<file path="src/rtl/apb_pkg.sv">
// Shared types and defaults for the APB requester.
// Holds the FSM state encoding (same encoding as the APB memory slave)
// and the default address/data widths.
package apb_pkg;

    localparam int APB_ADDR_W = 32;
    localparam int APB_DATA_W = 32;

    typedef enum logic [1:0] {
        APB_IDLE   = 2'd0,
        APB_SETUP  = 2'd1,
        APB_ACCESS = 2'd2,
        APB_RESP   = 2'd3
    } apb_state_t;

endpackage

</file>
<file path="src/rtl/apb_master_bridge_if.sv">
// Bundles the command stream, response stream and APB pins of the requester.
// master: the bridge's view (drives APB and rsp, receives cmd and slave pins).
// slave: the surrounding view (drives cmd, rsp_ready and slave pins).
interface apb_master_bridge_if
    import apb_pkg::*;
#(
    parameter int ADDR_W = APB_ADDR_W,
    parameter int DATA_W = APB_DATA_W
) ();

    // command stream
    logic              cmd_valid;
    logic              cmd_ready;
    logic              cmd_write;
    logic [ADDR_W-1:0] cmd_addr;
    logic [DATA_W-1:0] cmd_wdata;

    // response stream
    logic              rsp_valid;
    logic              rsp_ready;
    logic [DATA_W-1:0] rsp_rdata;
    logic              rsp_err;

    // APB requester pins
    logic [ADDR_W-1:0] paddr;
    logic              pwrite;
    logic [DATA_W-1:0] pwdata;
    logic              pselx;
    logic              penable;
    logic              pready;
    logic              pslverr;
    logic [DATA_W-1:0] prdata;

    modport master (
        input  cmd_valid, cmd_write, cmd_addr, cmd_wdata,
        input  rsp_ready,
        input  pready, pslverr, prdata,
        output cmd_ready,
        output rsp_valid, rsp_rdata, rsp_err,
        output paddr, pwrite, pwdata, pselx, penable
    );

    modport slave (
        output cmd_valid, cmd_write, cmd_addr, cmd_wdata,
        output rsp_ready,
        output pready, pslverr, prdata,
        input  cmd_ready,
        input  rsp_valid, rsp_rdata, rsp_err,
        input  paddr, pwrite, pwdata, pselx, penable
    );

endinterface

</file>
<file path="src/rtl/apb_wait_timer.sv">
// Counts consecutive ACCESS cycles with pready low and flags the TIMEOUT-th one.
// Latency: o_expired is combinational in the cycle that is the TIMEOUT-th low cycle.
// Backpressure: none; the counter saturates instead of wrapping.
module apb_wait_timer #(
    parameter int TIMEOUT = 16
) (
    input  logic i_clk,
    input  logic i_rst,
    input  logic i_clear,
    input  logic i_enable,
    output logic o_expired
);

    localparam int              CW       = $clog2(TIMEOUT + 1);
    localparam logic [CW-1:0]   LAST_LOW = CW'(TIMEOUT - 1);
    localparam logic [CW-1:0]   SAT      = CW'(TIMEOUT);

    logic [CW-1:0] r_count;

    // count low-pready cycles, cleared at the start of every transfer, saturating
    always_ff @(posedge i_clk) begin
        if (i_rst || i_clear) begin
            r_count <= '0;
        end else if (i_enable && (r_count != SAT)) begin
            r_count <= r_count + 1'b1;
        end
    end

    // r_count holds the number of earlier low cycles, so this is the TIMEOUT-th one
    assign o_expired = i_enable && (r_count == LAST_LOW);

endmodule

</file>
<file path="src/rtl/apb_master_bridge.sv">
// APB requester: one valid/ready command becomes one APB setup/access transfer and one response.
// Latency: pselx with the accept edge, penable one edge later, rsp_valid 2 edges after accept plus slave waits.
// Backpressure: cmd_ready only in IDLE; rsp held until rsp_ready; hung slave aborted after TIMEOUT wait cycles.
module apb_master_bridge
    import apb_pkg::*;
#(
    parameter int ADDR_W  = APB_ADDR_W,
    parameter int DATA_W  = APB_DATA_W,
    parameter int TIMEOUT = 16
) (
    input  logic                pclk,
    input  logic                prst,
    apb_master_bridge_if.master bus
);

    apb_state_t        r_state,     w_state_nxt;
    logic [ADDR_W-1:0] r_paddr,     w_paddr_nxt;
    logic              r_pwrite,    w_pwrite_nxt;
    logic [DATA_W-1:0] r_pwdata,    w_pwdata_nxt;
    logic              r_pselx,     w_pselx_nxt;
    logic              r_penable,   w_penable_nxt;
    logic              r_rsp_valid, w_rsp_valid_nxt;
    logic [DATA_W-1:0] r_rsp_rdata, w_rsp_rdata_nxt;
    logic              r_rsp_err,   w_rsp_err_nxt;

    logic w_timer_clr;
    logic w_timer_en;
    logic w_expired;

    assign w_timer_clr = (r_state == APB_SETUP);
    assign w_timer_en  = (r_state == APB_ACCESS) && !bus.pready;

    apb_wait_timer #(
        .TIMEOUT (TIMEOUT)
    ) u_wait_timer (
        .i_clk     (pclk),
        .i_rst     (prst),
        .i_clear   (w_timer_clr),
        .i_enable  (w_timer_en),
        .o_expired (w_expired)
    );

    // next state and next values of every registered output
    always_comb begin
        w_state_nxt     = r_state;
        w_paddr_nxt     = r_paddr;
        w_pwrite_nxt    = r_pwrite;
        w_pwdata_nxt    = r_pwdata;
        w_pselx_nxt     = r_pselx;
        w_penable_nxt   = r_penable;
        w_rsp_valid_nxt = r_rsp_valid;
        w_rsp_rdata_nxt = r_rsp_rdata;
        w_rsp_err_nxt   = r_rsp_err;

        case (r_state)
            APB_IDLE: begin
                if (bus.cmd_valid) begin
                    w_paddr_nxt   = bus.cmd_addr;
                    w_pwrite_nxt  = bus.cmd_write;
                    w_pwdata_nxt  = bus.cmd_wdata;
                    w_pselx_nxt   = 1'b1;
                    w_penable_nxt = 1'b0;
                    w_state_nxt   = APB_SETUP;
                end
            end
            APB_SETUP: begin
                w_penable_nxt = 1'b1;
                w_state_nxt   = APB_ACCESS;
            end
            APB_ACCESS: begin
                // pready wins over an expiry landing in the same cycle
                if (bus.pready) begin
                    w_pselx_nxt     = 1'b0;
                    w_penable_nxt   = 1'b0;
                    w_rsp_err_nxt   = bus.pslverr;
                    w_rsp_rdata_nxt = r_pwrite ? '0 : bus.prdata;
                    w_rsp_valid_nxt = 1'b1;
                    w_state_nxt     = APB_RESP;
                end else if (w_expired) begin
                    w_pselx_nxt     = 1'b0;
                    w_penable_nxt   = 1'b0;
                    w_rsp_err_nxt   = 1'b1;
                    w_rsp_rdata_nxt = '0;
                    w_rsp_valid_nxt = 1'b1;
                    w_state_nxt     = APB_RESP;
                end
            end
            APB_RESP: begin
                if (bus.rsp_ready) begin
                    w_rsp_valid_nxt = 1'b0;
                    w_state_nxt     = APB_IDLE;
                end
            end
            default: begin
                w_state_nxt = APB_IDLE;
            end
        endcase
    end

    // state and output registers; reset drops any in-flight transfer without a response
    always_ff @(posedge pclk) begin
        if (prst) begin
            r_state     <= APB_IDLE;
            r_paddr     <= '0;
            r_pwrite    <= 1'b0;
            r_pwdata    <= '0;
            r_pselx     <= 1'b0;
            r_penable   <= 1'b0;
            r_rsp_valid <= 1'b0;
            r_rsp_rdata <= '0;
            r_rsp_err   <= 1'b0;
        end else begin
            r_state     <= w_state_nxt;
            r_paddr     <= w_paddr_nxt;
            r_pwrite    <= w_pwrite_nxt;
            r_pwdata    <= w_pwdata_nxt;
            r_pselx     <= w_pselx_nxt;
            r_penable   <= w_penable_nxt;
            r_rsp_valid <= w_rsp_valid_nxt;
            r_rsp_rdata <= w_rsp_rdata_nxt;
            r_rsp_err   <= w_rsp_err_nxt;
        end
    end

    assign bus.cmd_ready = (r_state == APB_IDLE);
    assign bus.paddr     = r_paddr;
    assign bus.pwrite    = r_pwrite;
    assign bus.pwdata    = r_pwdata;
    assign bus.pselx     = r_pselx;
    assign bus.penable   = r_penable;
    assign bus.rsp_valid = r_rsp_valid;
    assign bus.rsp_rdata = r_rsp_rdata;
    assign bus.rsp_err   = r_rsp_err;

endmodule

</file>
<file path="src/flat_wrapper.sv">
// flat-port wrapper written by rule: the top's interface ports become plain ports
module apb_master_bridge_flat import apb_pkg::*;
#(
    parameter int ADDR_W  = APB_ADDR_W,
    parameter int DATA_W  = APB_DATA_W,
    parameter int TIMEOUT = 16
)
  (pclk, prst, bus_cmd_valid, bus_cmd_write, bus_cmd_addr, bus_cmd_wdata, bus_rsp_ready, bus_pready, bus_pslverr, bus_prdata, bus_cmd_ready, bus_rsp_valid, bus_rsp_rdata, bus_rsp_err, bus_paddr, bus_pwrite, bus_pwdata, bus_pselx, bus_penable);
  apb_master_bridge_if #(.ADDR_W(ADDR_W), .DATA_W(DATA_W)) bus_i ();
  input  logic pclk;
  input  logic prst;
  input wire logic [$bits(bus_i.cmd_valid)-1:0] bus_cmd_valid;
  input wire logic [$bits(bus_i.cmd_write)-1:0] bus_cmd_write;
  input wire logic [$bits(bus_i.cmd_addr)-1:0] bus_cmd_addr;
  input wire logic [$bits(bus_i.cmd_wdata)-1:0] bus_cmd_wdata;
  input wire logic [$bits(bus_i.rsp_ready)-1:0] bus_rsp_ready;
  input wire logic [$bits(bus_i.pready)-1:0] bus_pready;
  input wire logic [$bits(bus_i.pslverr)-1:0] bus_pslverr;
  input wire logic [$bits(bus_i.prdata)-1:0] bus_prdata;
  output wire logic [$bits(bus_i.cmd_ready)-1:0] bus_cmd_ready;
  output wire logic [$bits(bus_i.rsp_valid)-1:0] bus_rsp_valid;
  output wire logic [$bits(bus_i.rsp_rdata)-1:0] bus_rsp_rdata;
  output wire logic [$bits(bus_i.rsp_err)-1:0] bus_rsp_err;
  output wire logic [$bits(bus_i.paddr)-1:0] bus_paddr;
  output wire logic [$bits(bus_i.pwrite)-1:0] bus_pwrite;
  output wire logic [$bits(bus_i.pwdata)-1:0] bus_pwdata;
  output wire logic [$bits(bus_i.pselx)-1:0] bus_pselx;
  output wire logic [$bits(bus_i.penable)-1:0] bus_penable;
  assign bus_i.cmd_valid = bus_cmd_valid;
  assign bus_i.cmd_write = bus_cmd_write;
  assign bus_i.cmd_addr = bus_cmd_addr;
  assign bus_i.cmd_wdata = bus_cmd_wdata;
  assign bus_i.rsp_ready = bus_rsp_ready;
  assign bus_i.pready = bus_pready;
  assign bus_i.pslverr = bus_pslverr;
  assign bus_i.prdata = bus_prdata;
  assign bus_cmd_ready = bus_i.cmd_ready;
  assign bus_rsp_valid = bus_i.rsp_valid;
  assign bus_rsp_rdata = bus_i.rsp_rdata;
  assign bus_rsp_err = bus_i.rsp_err;
  assign bus_paddr = bus_i.paddr;
  assign bus_pwrite = bus_i.pwrite;
  assign bus_pwdata = bus_i.pwdata;
  assign bus_pselx = bus_i.pselx;
  assign bus_penable = bus_i.penable;
  apb_master_bridge #(.ADDR_W(ADDR_W), .DATA_W(DATA_W), .TIMEOUT(TIMEOUT)) u_core (.pclk(pclk), .prst(prst), .bus(bus_i));
endmodule
</file>
<file path="config.mk">
export PLATFORM = asap7
export DESIGN_NAME = apb_master_bridge_flat
export DESIGN_NICKNAME = d
export VERILOG_FILES = /design/src/rtl/apb_pkg.sv /design/src/rtl/apb_master_bridge_if.sv /design/src/rtl/apb_wait_timer.sv /design/src/rtl/apb_master_bridge.sv /design/src/flat_wrapper.sv
export SDC_FILE = /design/constraint.sdc
export NUM_CORES = 1
export LEC_CHECK = 0
export ABC_AREA = 1
export BUFFER_PORTS_ARGS = -buffer_cell BUFx2_ASAP7_75t_R
export CORE_MARGIN = 1.5
export CORE_UTILIZATION = 51
export CORNER = TC
export CTS_BUF_LIST = BUFx8_ASAP7_75t_R BUFx16f_ASAP7_75t_R
export DETAILED_ROUTE_END_ITERATION = 16
export PLACE_DENSITY = 0.88
export SYNTH_ARGS = -nofsm -noshare
export SYNTH_HDL_FRONTEND = slang
export SYNTH_SLANG_ARGS = --single-unit
</file>
<file path="constraint.sdc">
# times in ps, capacitances in fF
create_clock -name pclk -period 310 [get_ports pclk]
set_clock_uncertainty 5 [all_clocks]
set_input_delay 15.5 -clock pclk [delete_from_list [all_inputs] [get_ports pclk]]
set_output_delay 15.5 -clock pclk [all_outputs]
set_load 0.5 [all_outputs]
</file>
==> results of run 1 <==
## flip-flops by register name, indices dropped and copies added (netlist names)
register	cells
u_core.bus.paddr	32
u_core.bus.pwdata	32
u_core.bus.rsp_rdata	32
u_core.u_wait_timer.r_count	5
u_core.r_state	2
u_core.bus.penable	1
u_core.bus.pselx	1
u_core.bus.pwrite	1
u_core.bus.rsp_err	1
u_core.bus.rsp_valid	1
## logic make-up (layout without fill, tap and decap cells)
group | count (synthesis) | after routing | share of synthesized area (%)
AO/OA/AOI/OAI | 220 | 220 | 32.53
buffers and inverters | 192 | 545 | 15.61
flip-flops | 108 | 108 | 43.45
AND/OR/NAND/NOR | 58 | 58 | 8.409
## cell usage after synthesis (4+ instances only)
master | n | share of area (%)
DFFHQNx1 | 108 | 43
BUFx2 | 21 | 2.1
AO21x1 | 5 | 0.60
AOI21x1 | 43 | 6.9
OAI21x1 | 39 | 6.3
OR4x1 | 32 | 4.5
INVx2 | 5 | 0.40
INVx1 | 141 | 8.5
BUFx6f | 11 | 2.2
AND3x1 | 4 | 0.48
NAND2x1 | 5 | 0.60
BUFx3 | 9 | 1.1
OA21x2 | 133 | 19
## through the flow
step	area [µm²]	hold slack, ps	util, %	std cells	worst slack [ps]
detailed placement	86.63	37.94	62.81	837	60.23
floorplan	72.48	21.34	-	578	86.82
finish	100.8	2.058	73.10	1017	51.74
CTS	100.8	0.7836	73.10	1017	54.68
global route	100.8	0.2782	73.10	1017	43.34
global placement	86.63	37.75	62.81	837	65.06
## metal layers
metal | vias up | part of all wire (%) | routed length, µm
M7 | - | 0 | 0
M6 | 0 | 0 | 0
M5 | 0 | 6.4 | 130
M4 | 119 | 14 | 283
M3 | 489 | 48 | 982
M2 | 3367 | 32 | 645
M1 | 2535 | - | -
## cell type report
class                      count  share of cell area (%)
inverter                     148                   6.551
timing repair buffer         381                   28.08
sequential                   108                   31.24
multi-input combinational    278                   29.43
tap                           86                   2.487
clock inverter                 6                  0.3326
clock buffer                  10                   1.880
## tightest hold or removal path, stage by stage
cell     delay (ps)
BUFx2            14
BUFx2            16
OR3x1            19
AOI21x1          11
## worst max-delay path by stage
stage                                         startpoint                  endpoint
after floorplan           u_core.u_wait_timer.r_count[3]   u_core.bus.rsp_rdata[0]
after global placement    u_core.u_wait_timer.r_count[3]   u_core.bus.rsp_rdata[1]
after detailed placement               u_core.r_state[0]     u_core.bus.pwdata[27]
after CTS                 u_core.u_wait_timer.r_count[3]   u_core.bus.rsp_rdata[3]
after global routing      u_core.u_wait_timer.r_count[3]  u_core.bus.rsp_rdata[30]
final                     u_core.u_wait_timer.r_count[3]   u_core.bus.rsp_rdata[4]
## power by group through the flow
stage / logic [µW] / registers (µW) / clock network, µW
after global placement: 298 / 514 / 0
after floorplan: 230 / 512 / 0
after detailed placement: 303 / 515 / 0
after CTS: 338 / 499 / 265
final: 346 / 499 / 263
after global routing: 361 / 501 / 277
==> run metrics, run 1 <==
clock tree from TritonCTS=built; multi-input logic area=29.67 µm²; internal power=788.2 µW; post-synthesis sequential area ratio=43.45%; fill count=566; critical path fanouts, max=17; clock buffer count from CTS=9; antenna cell count=0; core area=137.9 µm²; P_leak=0.09286 µW; CP Launch Type=flip-flop; delay-heaviest family, CP=compound AO/OA/AOI/OAI gates; Clock H-tree levels=3; CP Depth=6; GRT overflow=0; # IOs=205; first-pass GRT wire length=3152 µm; CTS Hold Buffers Added=164; drt via density=6.401; Synth Net Count=681; Placer Congestion=0.5624; Die ar.=222.6 µm²; total power=1109 µW; Fmax achieved=3872 MHz; vias in the first global route=6375; M4 Use GR=5.750%; global router's overall resource usage=10.90%; Sw Ratio=28.91%; pin count of the biggest net entering global routing=69; Post-synth ARST share=0%; worst endpoint required time=343 ps; unrepaired setup endpoints after global routing=false; root buffer selected by CTS=BUFx8; share of power burned in combinational logic=31.2%; routed via count=6510; fraction of layout cells with a size suffix above 1=58.54%; Least-Margin Pin Slew=180.8 ps; relative slew slack=43.50%; Die Y-Extent=14.92 µm; Row Count=43; Hold/Removal Path Class=input port to flip-flop; highest-delay cell along the critical path=DFFHQNx1; commonest non-fill, non-tap cell in the layout=BUFx2; Post-DRT Antenna Nets=0; top flip-flop cell by instance count after synthesis=DFFHQNx1; Final period util=83.31%; critical path class=flip-flop to flip-flop; hold endpoint=u_core.r_state[0]; Power Density=11000 mW/mm²; critical path, cell by cell=NOR2x2 -> NAND2x2 -> OA21x2 -> BUFx6f -> OAI21x1 -> AOI21x1; Worst Min Path Start=bus_rsp_ready; drt first pass iters=4; Distinct cells, synth=24; CTS sink cnt=108; routing usage on M3=21.94%; final hold vios=0; crit end category=flip-flop; total number of yosys warnings=1; max incr delay on CP=76 ps; status=complete, no violations; Final #Nets=1029; clock-pin slew on the worst setup and hold paths=19 ps; Setup TNS=0 ps; Reg power frac=45.0%; Yosys reg bits=108; DRC=0; Layout area overhead=39.11%; Final setup viols=0; launching point of the worst reg2reg path=u_core.u_wait_timer.r_count[3]; synthesized area=72.48 µm²; WL/cell=2.007 µm; register area=31.49 µm²; Worst Path Buf+Inv=1; Clock Latency Late Sink=56 ps; Post-Route WL=2041 µm; Iter 0 DRT Violations=131; Die X-Extent=14.92 µm; most frequent cells in the layout=368 x BUFx2, 143 x INVx1, 133 x OA21x2; minimum clock period=258.3 ps; syn_area_per_cell=0.1254 µm²; IO Port Bufs=204; initial core utilization=52.55%; dpl hpwl=1280 µm; worst hold path stage count=4; FF-to-FF End=u_core.bus.rsp_rdata[4]; layer carrying the most global-route usage=M3; M2 Usage GRT=20.59%; clock power share=23.8%; Post-CTS Setup Repair Bufs=0; Max VDD drop=5.349 mV; NetSw=320.5 µW; maxcap violations=0; R2R cell count=6; CP Data Arrival Time=291 ps; synthesized instance count=578; Longest Clk Path Bufs=2; flop-to-flop setup slack=52 ps; PostCTS Resize Cnt=0; Max Slew Vio Count=0
Note: power is estimated with default switching activity, not from simulation.
==> run 2: changes to the inputs <==
--- a/config.mk
+++ b/config.mk
@@ -8,11 +8,11 @@
 export ABC_AREA = 1
 export BUFFER_PORTS_ARGS = -buffer_cell BUFx2_ASAP7_75t_R
 export CORE_MARGIN = 1.5
-export CORE_UTILIZATION = 51
+export CORE_UTILIZATION = 46
 export CORNER = TC
 export CTS_BUF_LIST = BUFx8_ASAP7_75t_R BUFx16f_ASAP7_75t_R
 export DETAILED_ROUTE_END_ITERATION = 16
-export PLACE_DENSITY = 0.88
+export PLACE_DENSITY = 0.84
 export SYNTH_ARGS = -nofsm -noshare
 export SYNTH_HDL_FRONTEND = slang
 export SYNTH_SLANG_ARGS = --single-unit
==> constraint.sdc (replaced) <==
# times in ps, capacitances in fF
create_clock -name pclk -period 234 [get_ports pclk]
set_clock_uncertainty 5 [all_clocks]
set_input_delay 11.7 -clock pclk [delete_from_list [all_inputs] [get_ports pclk]]
set_output_delay 11.7 -clock pclk [all_outputs]
set_load 0.5 [all_outputs]
==> run metrics, run 2 (synthesized netlist as in run 1, its figures left out) <==
Layout area overhead=43.53%; WL/cell=1.895 µm (-5.6%); crit end category=flip-flop; clock-pin slew on the worst setup and hold paths=20 ps (about the same); commonest non-fill, non-tap cell in the layout=BUFx2; status=complete, no violations; max incr delay on CP=65 ps (-10 ps); Final period util=97.17% (+14 points); minimum clock period=227.4 ps (-30.89 ps); dpl hpwl=1256 µm (-1.9%); critical path, cell by cell=INVx2 -> NAND2x2 -> BUFx24 -> OR4x1 -> AOI21x1; R2R cell count=5 (-1); M2 Usage GRT=19.52% (-1.1 points); Max VDD drop=5.798 mV (+8.4%); Die X-Extent=15.55 µm (+4.2%); highest-delay cell along the critical path=DFFHQNx1; Max Slew Vio Count=0 (unchanged); worst hold path stage count=5 (+1); drt first pass iters=4 (unchanged); delay-heaviest family, CP=flip-flops; first-pass GRT wire length=3099 µm (-1.7%); final hold vios=0 (unchanged); DP Area=88.44 µm² (+2.1%); Iter 0 DRT Violations=113 (-14%); Hold/Removal Path Class=input port to flip-flop; relative slew slack=56.69% (+13 points); Clock H-tree levels=3 (unchanged); IO Port Bufs=204 (unchanged); clock buffer count from CTS=9 (unchanged); M4 Use GR=6.311% (+0.56 points); Power Density=15010 mW/mm² (+36%); CP Depth=5 (-1); P_leak=0.09792 µW (+5.5%); Post-Route WL=1978 µm (-3.1%); layer carrying the most global-route usage=M2; critical path fanouts, max=37 (+20); pin count of the biggest net entering global routing=38 (-45%); critical path class=flip-flop to flip-flop; flop-to-flop setup slack=7 ps (-45 ps); GRT overflow=0 (unchanged); worst endpoint required time=270 ps (-73 ps); maxcap violations=0 (unchanged); vias in the first global route=6142 (-3.7%); initial core utilization=46.58% (-6.0 points); Die ar.=241.9 µm² (+8.6%); Final setup viols=0 (unchanged); Cell Count, Final, Fillers Out=1044 (+2.7%); post-route cell area=104.0 µm² (+3.2%); CP Launch Type=flip-flop; CP Data Arrival Time=263 ps (-28 ps); Row Count=46 (+7.0%); DRC=0 (unchanged); antenna cell count=0 (unchanged); global router's overall resource usage=9.771% (-1.1 points); most frequent cells in the layout=376 x BUFx2, 141 x INVx1, 133 x OA21x2; fraction of layout cells with a size suffix above 1=59.77% (+1.2 points); Clock Latency Late Sink=56 ps (about the same); clock tree from TritonCTS=built; # IOs=205 (unchanged); Post-DRT Antenna Nets=0 (unchanged); placed cells=855 (+2.2%); drt via density=6.107 (-4.6%); Final #Nets=1050 (+2.0%); Least-Margin Pin Slew=138.6 ps (-42.21 ps); root buffer selected by CTS=BUFx8; core area=155.6 µm² (+13%); Longest Clk Path Bufs=2 (unchanged); Worst Path Buf+Inv=2 (+1); routing usage on M3=19.08% (-2.9 points); Fmax achieved=4398 MHz (+14%); routed via count=6376 (-2.1%); Placer Congestion=0.5735 (+2.0%); Die Y-Extent=15.55 µm (+4.2%); CTS sink cnt=108 (unchanged)
[run 2: cell types whose count changed in the layout (fill, tap and decap cells not counted), sizes merged]
cell  change
INV       -4
BUF      +25
[run 2: final cells by class]
class | instances | area [µm²]
Fill cell | 706 | 51.57
Sequential cell | 108 | 31.51
Timing Repair Buffer | 402 | 30.62
Multi-Input combinational cell | 278 | 29.67
Inverter | 148 | 6.605
Clock buffer | 14 | 2.741
Tap cell | 92 | 2.683
Clock inverter | 2 | 0.2041
[run 2: power by group]
group | switching (µW) | internal (µW)
logic | 220 | 251
clock network | 194 | 237
registers | 20.1 | 640
total | 433 | 1130
[run 2: metal layers]
layer,vias to the layer above,wire [µm]
M5,0,85
M3,468,915
M6,0,0
M4,105,300
M1,2577,-
M2,3226,675
M7,-,0
[run 2: worst paths after layout]
check,from,to
setup / recovery,u_core.r_state[1],u_core.bus.rsp_rdata[13]
setup reg to reg,u_core.r_state[1],u_core.bus.rsp_rdata[13]
hold reg to reg,u_core.bus.rsp_err,u_core.bus.rsp_err
hold / removal,bus_prdata[9],u_core.bus.rsp_rdata[9]
[run 2: worst reg2reg max path: stages, from the launching register on]
cell      delay, ps
DFFHQNx1         65
INVx2            22
NAND2x2          19
BUFx24           36
OR4x1            51
AOI21x1          14
[run 2: per-stage QoR]
step	setup TNS [ps]	utilization, %	hold slack [ps]	power [µW]	setup WS, ps
finish	0	66.86	0.4284	1562	6.630
global route	-1.313	66.86	0.08258	1603	-1.313
CTS	0	66.74	0.06690	1557	7.712
detailed placement	0	56.84	33.44	1097	7.133
global placement	0	56.84	33.15	1094	9.946
floorplan	0	-	17.54	983.0	10.82
[run 2: timing repair]
action,CTS,global route
gates resized for setup,0,1
endpoints found under the setup margin,0,6
setup buffers,0,1
hold buffers,171,1
hold endpoints to repair,103,1
==> run 3: changes to the inputs <==
--- a/config.mk
+++ b/config.mk
@@ -8,11 +8,11 @@
 export ABC_AREA = 1
 export BUFFER_PORTS_ARGS = -buffer_cell BUFx2_ASAP7_75t_R
 export CORE_MARGIN = 1.5
-export CORE_UTILIZATION = 46
+export CORE_UTILIZATION = 28
 export CORNER = TC
 export CTS_BUF_LIST = BUFx8_ASAP7_75t_R BUFx16f_ASAP7_75t_R
 export DETAILED_ROUTE_END_ITERATION = 16
-export PLACE_DENSITY = 0.84
+export PLACE_DENSITY = 0.59
 export SYNTH_ARGS = -nofsm -noshare
 export SYNTH_HDL_FRONTEND = slang
 export SYNTH_SLANG_ARGS = --single-unit
==> run metrics, run 3 (synthesized netlist as in run 1, its figures left out) <==
internal power=1092 µW (-3.2%); Clock H-tree levels=3 (unchanged); Die Y-Extent=19.09 µm (+23%); Max VDD drop=4.093 mV (-29%); Row Count=59 (+28%); post-route setup slack=10.77 ps (+4.137 ps); M4 Use GR=4.203% (-2.1 points); initial core utilization=28.37% (-18 points); dpl hpwl=1394 µm (+11%); total power=1518 µW (-2.8%); Worst Path Buf+Inv=2 (unchanged); core area=255.5 µm² (+64%); CP Data Arrival Time=257 ps (-6 ps); clock buffer count from CTS=9 (unchanged); max incr delay on CP=66 ps (about the same); DP Area=89.64 µm² (+1.4%); status=complete, no violations; routed via count=6273 (-1.6%); Fmax achieved=4480 MHz (+1.9%); Post-Route WL=1953 µm (-1.3%); Max Slew Vio Count=0 (unchanged); most frequent cells in the layout=388 x BUFx2, 142 x INVx1, 133 x OA21x2; post-route cell area=105.5 µm² (+1.4%); Setup Slack @ Placement=15.06 ps (+7.926 ps); CP endpoint=u_core.bus.rsp_rdata[4]; M2 Usage GRT=14.23% (-5.3 points); commonest non-fill, non-tap cell in the layout=BUFx2; pin count of the biggest net entering global routing=36 (-5.3%); unrepaired setup endpoints after global routing=false; # IOs=205 (unchanged); IO Port Bufs=204 (unchanged); minimum clock period=223.2 ps (-4.137 ps); Power Density=14390 mW/mm² (-4.1%); maxcap violations=0 (unchanged); Final setup viols=0 (unchanged); first-pass GRT wire length=3090 µm (-0.29%); NetSw=426.6 µW (-1.5%); Final #Nets=1068 (+1.7%); crit end category=flip-flop; WL/cell=1.797 µm (-5.2%); Post-DRT Antenna Nets=0 (unchanged); Final Util=41.30% (-26 points); relative slew slack=55.60% (-1.1 points); Reg power frac=43.3% (+1.0 points); DRC=0 (unchanged); share of power burned in combinational logic=31.4% (+1.2 points); Clock Latency Late Sink=56 ps (about the same); routing usage on M3=11.48% (-7.6 points); Sw Ratio=28.10% (+0.35 points); Die ar.=364.4 µm² (+51%); drt via density=5.771 (-5.5%); clock power share=25.3% (-2.3 points); critical path fanouts, max=17 (-54%); Die X-Extent=19.09 µm (+23%); CP Launch Type=flip-flop; GRT overflow=0 (unchanged); global router's overall resource usage=6.478% (-3.3 points); final hold vios=0 (unchanged); clock tree from TritonCTS=built; Hold/Removal Path Class=input port to flip-flop; delay-heaviest family, CP=flip-flops; drt first pass iters=4 (unchanged); Setup TNS=0 ps (unchanged); layer carrying the most global-route usage=M2; Post-CTS Setup Repair Bufs=0 (unchanged); clock-pin slew on the worst setup and hold paths=21 ps (about the same); Layout area overhead=45.58%; antenna cell count=0 (unchanged); Least-Margin Pin Slew=142.1 ps (+3.486 ps); Final period util=95.40% (-1.8 points); root buffer selected by CTS=BUFx8; FF-to-FF End=u_core.bus.rsp_rdata[4]; CP Depth=5 (unchanged); Worst Setup SP=u_core.r_state[1]; R2R cell count=5 (unchanged); highest-delay cell along the critical path=DFFHQNx1; flop-to-flop setup slack=11 ps (+4 ps); Longest Clk Path Bufs=2 (unchanged); fill count=1244 (+76%); vias in the first global route=6190 (+0.78%); worst endpoint required time=268 ps (-2 ps); critical path, cell by cell=INVx2 -> NAND2x2 -> BUFx6f -> OR4x1 -> AOI21x1; P_leak=0.09818 µW (+0.26%); fraction of layout cells with a size suffix above 1=60.27% (+0.50 points); launching point of the worst reg2reg path=u_core.r_state[1]; Placer Congestion=0.5350 (-6.7%); CTS sink cnt=108 (unchanged); critical path class=flip-flop to flip-flop; Iter 0 DRT Violations=126 (+12%)
-- run 3: cell types whose count changed in the layout (fill, tap and decap cells not counted) --
cell	previous run	this run
BUFx16f	2	1
INVx2	5	6
INVx1	141	142
BUFx6f	10	13
DFFHQNx1	107	108
BUFx24	1	0
INVx6	0	1
BUFx3	15	19
INVx5	2	0
BUFx8	12	11
BUFx2	376	388
DFFHQNx2	1	0
-- run 3: power groups by stage --
stage	registers [µW]	logic [µW]	clock network (µW)
after global routing	660	505	408
after detailed placement	680	427	0
after CTS	658	479	392
after floorplan	679	304	0
final	658	477	384
after global placement	680	427	0
-- run 3: area by class of cell --
type / count / area, µm² / share of cell area [%]
Inverter: 148 / 6.605 / 6.260
Timing Repair Buffer: 420 / 31.84 / 30.18
Clock inverter: 3 / 0.2187 / 0.2073
Tap cell: 118 / 3.441 / 3.261
Clock buffer: 12 / 2.245 / 2.128
Sequential cell: 108 / 31.49 / 29.85
Multi-Input combinational cell: 278 / 29.67 / 28.12
-- run 3: metal layers --
metal	up-vias	wire (µm)
M1	2612	-
M2	3195	767
M3	379	810
M4	87	295
M5	0	80
M6	0	0
M7	-	0
-- run 3: per-stage QoR --
stage | instances | hold slack (ps)
after floorplan | 578 | 17.54
after global placement | 888 | 33.96
after detailed placement | 888 | 33.99
after CTS | 1084 | -16.08
after global routing | 1087 | 0.07100
final | 1087 | 1.608
-- run 3: worst min path at each step --
stage / start / end / cells after the start
floorplan: bus_cmd_addr[0] / u_core.bus.paddr[0] / 1
finish: bus_prdata[14] / u_core.bus.rsp_rdata[14] / 5
CTS: bus_prdata[29] / u_core.bus.rsp_rdata[29] / 4
global route: bus_prdata[14] / u_core.bus.rsp_rdata[14] / 5
global placement: bus_cmd_wdata[16] / u_core.bus.pwdata[16] / 2
detailed placement: prst / u_core.bus.rsp_valid / 2
-- run 3: timing repair --
item / CTS / global route
hold buffers: 181 / 3
endpoints found under the hold margin: 103 / 3
endpoints found under the setup margin: 0 / 0
resized for setup: 0 / 0
-- run 3: tightest hold or removal path: stages --
cell and delay, ps:
BUFx2 15, BUFx2 17, INVx1 7, OR4x1 16
AOI21x1 9
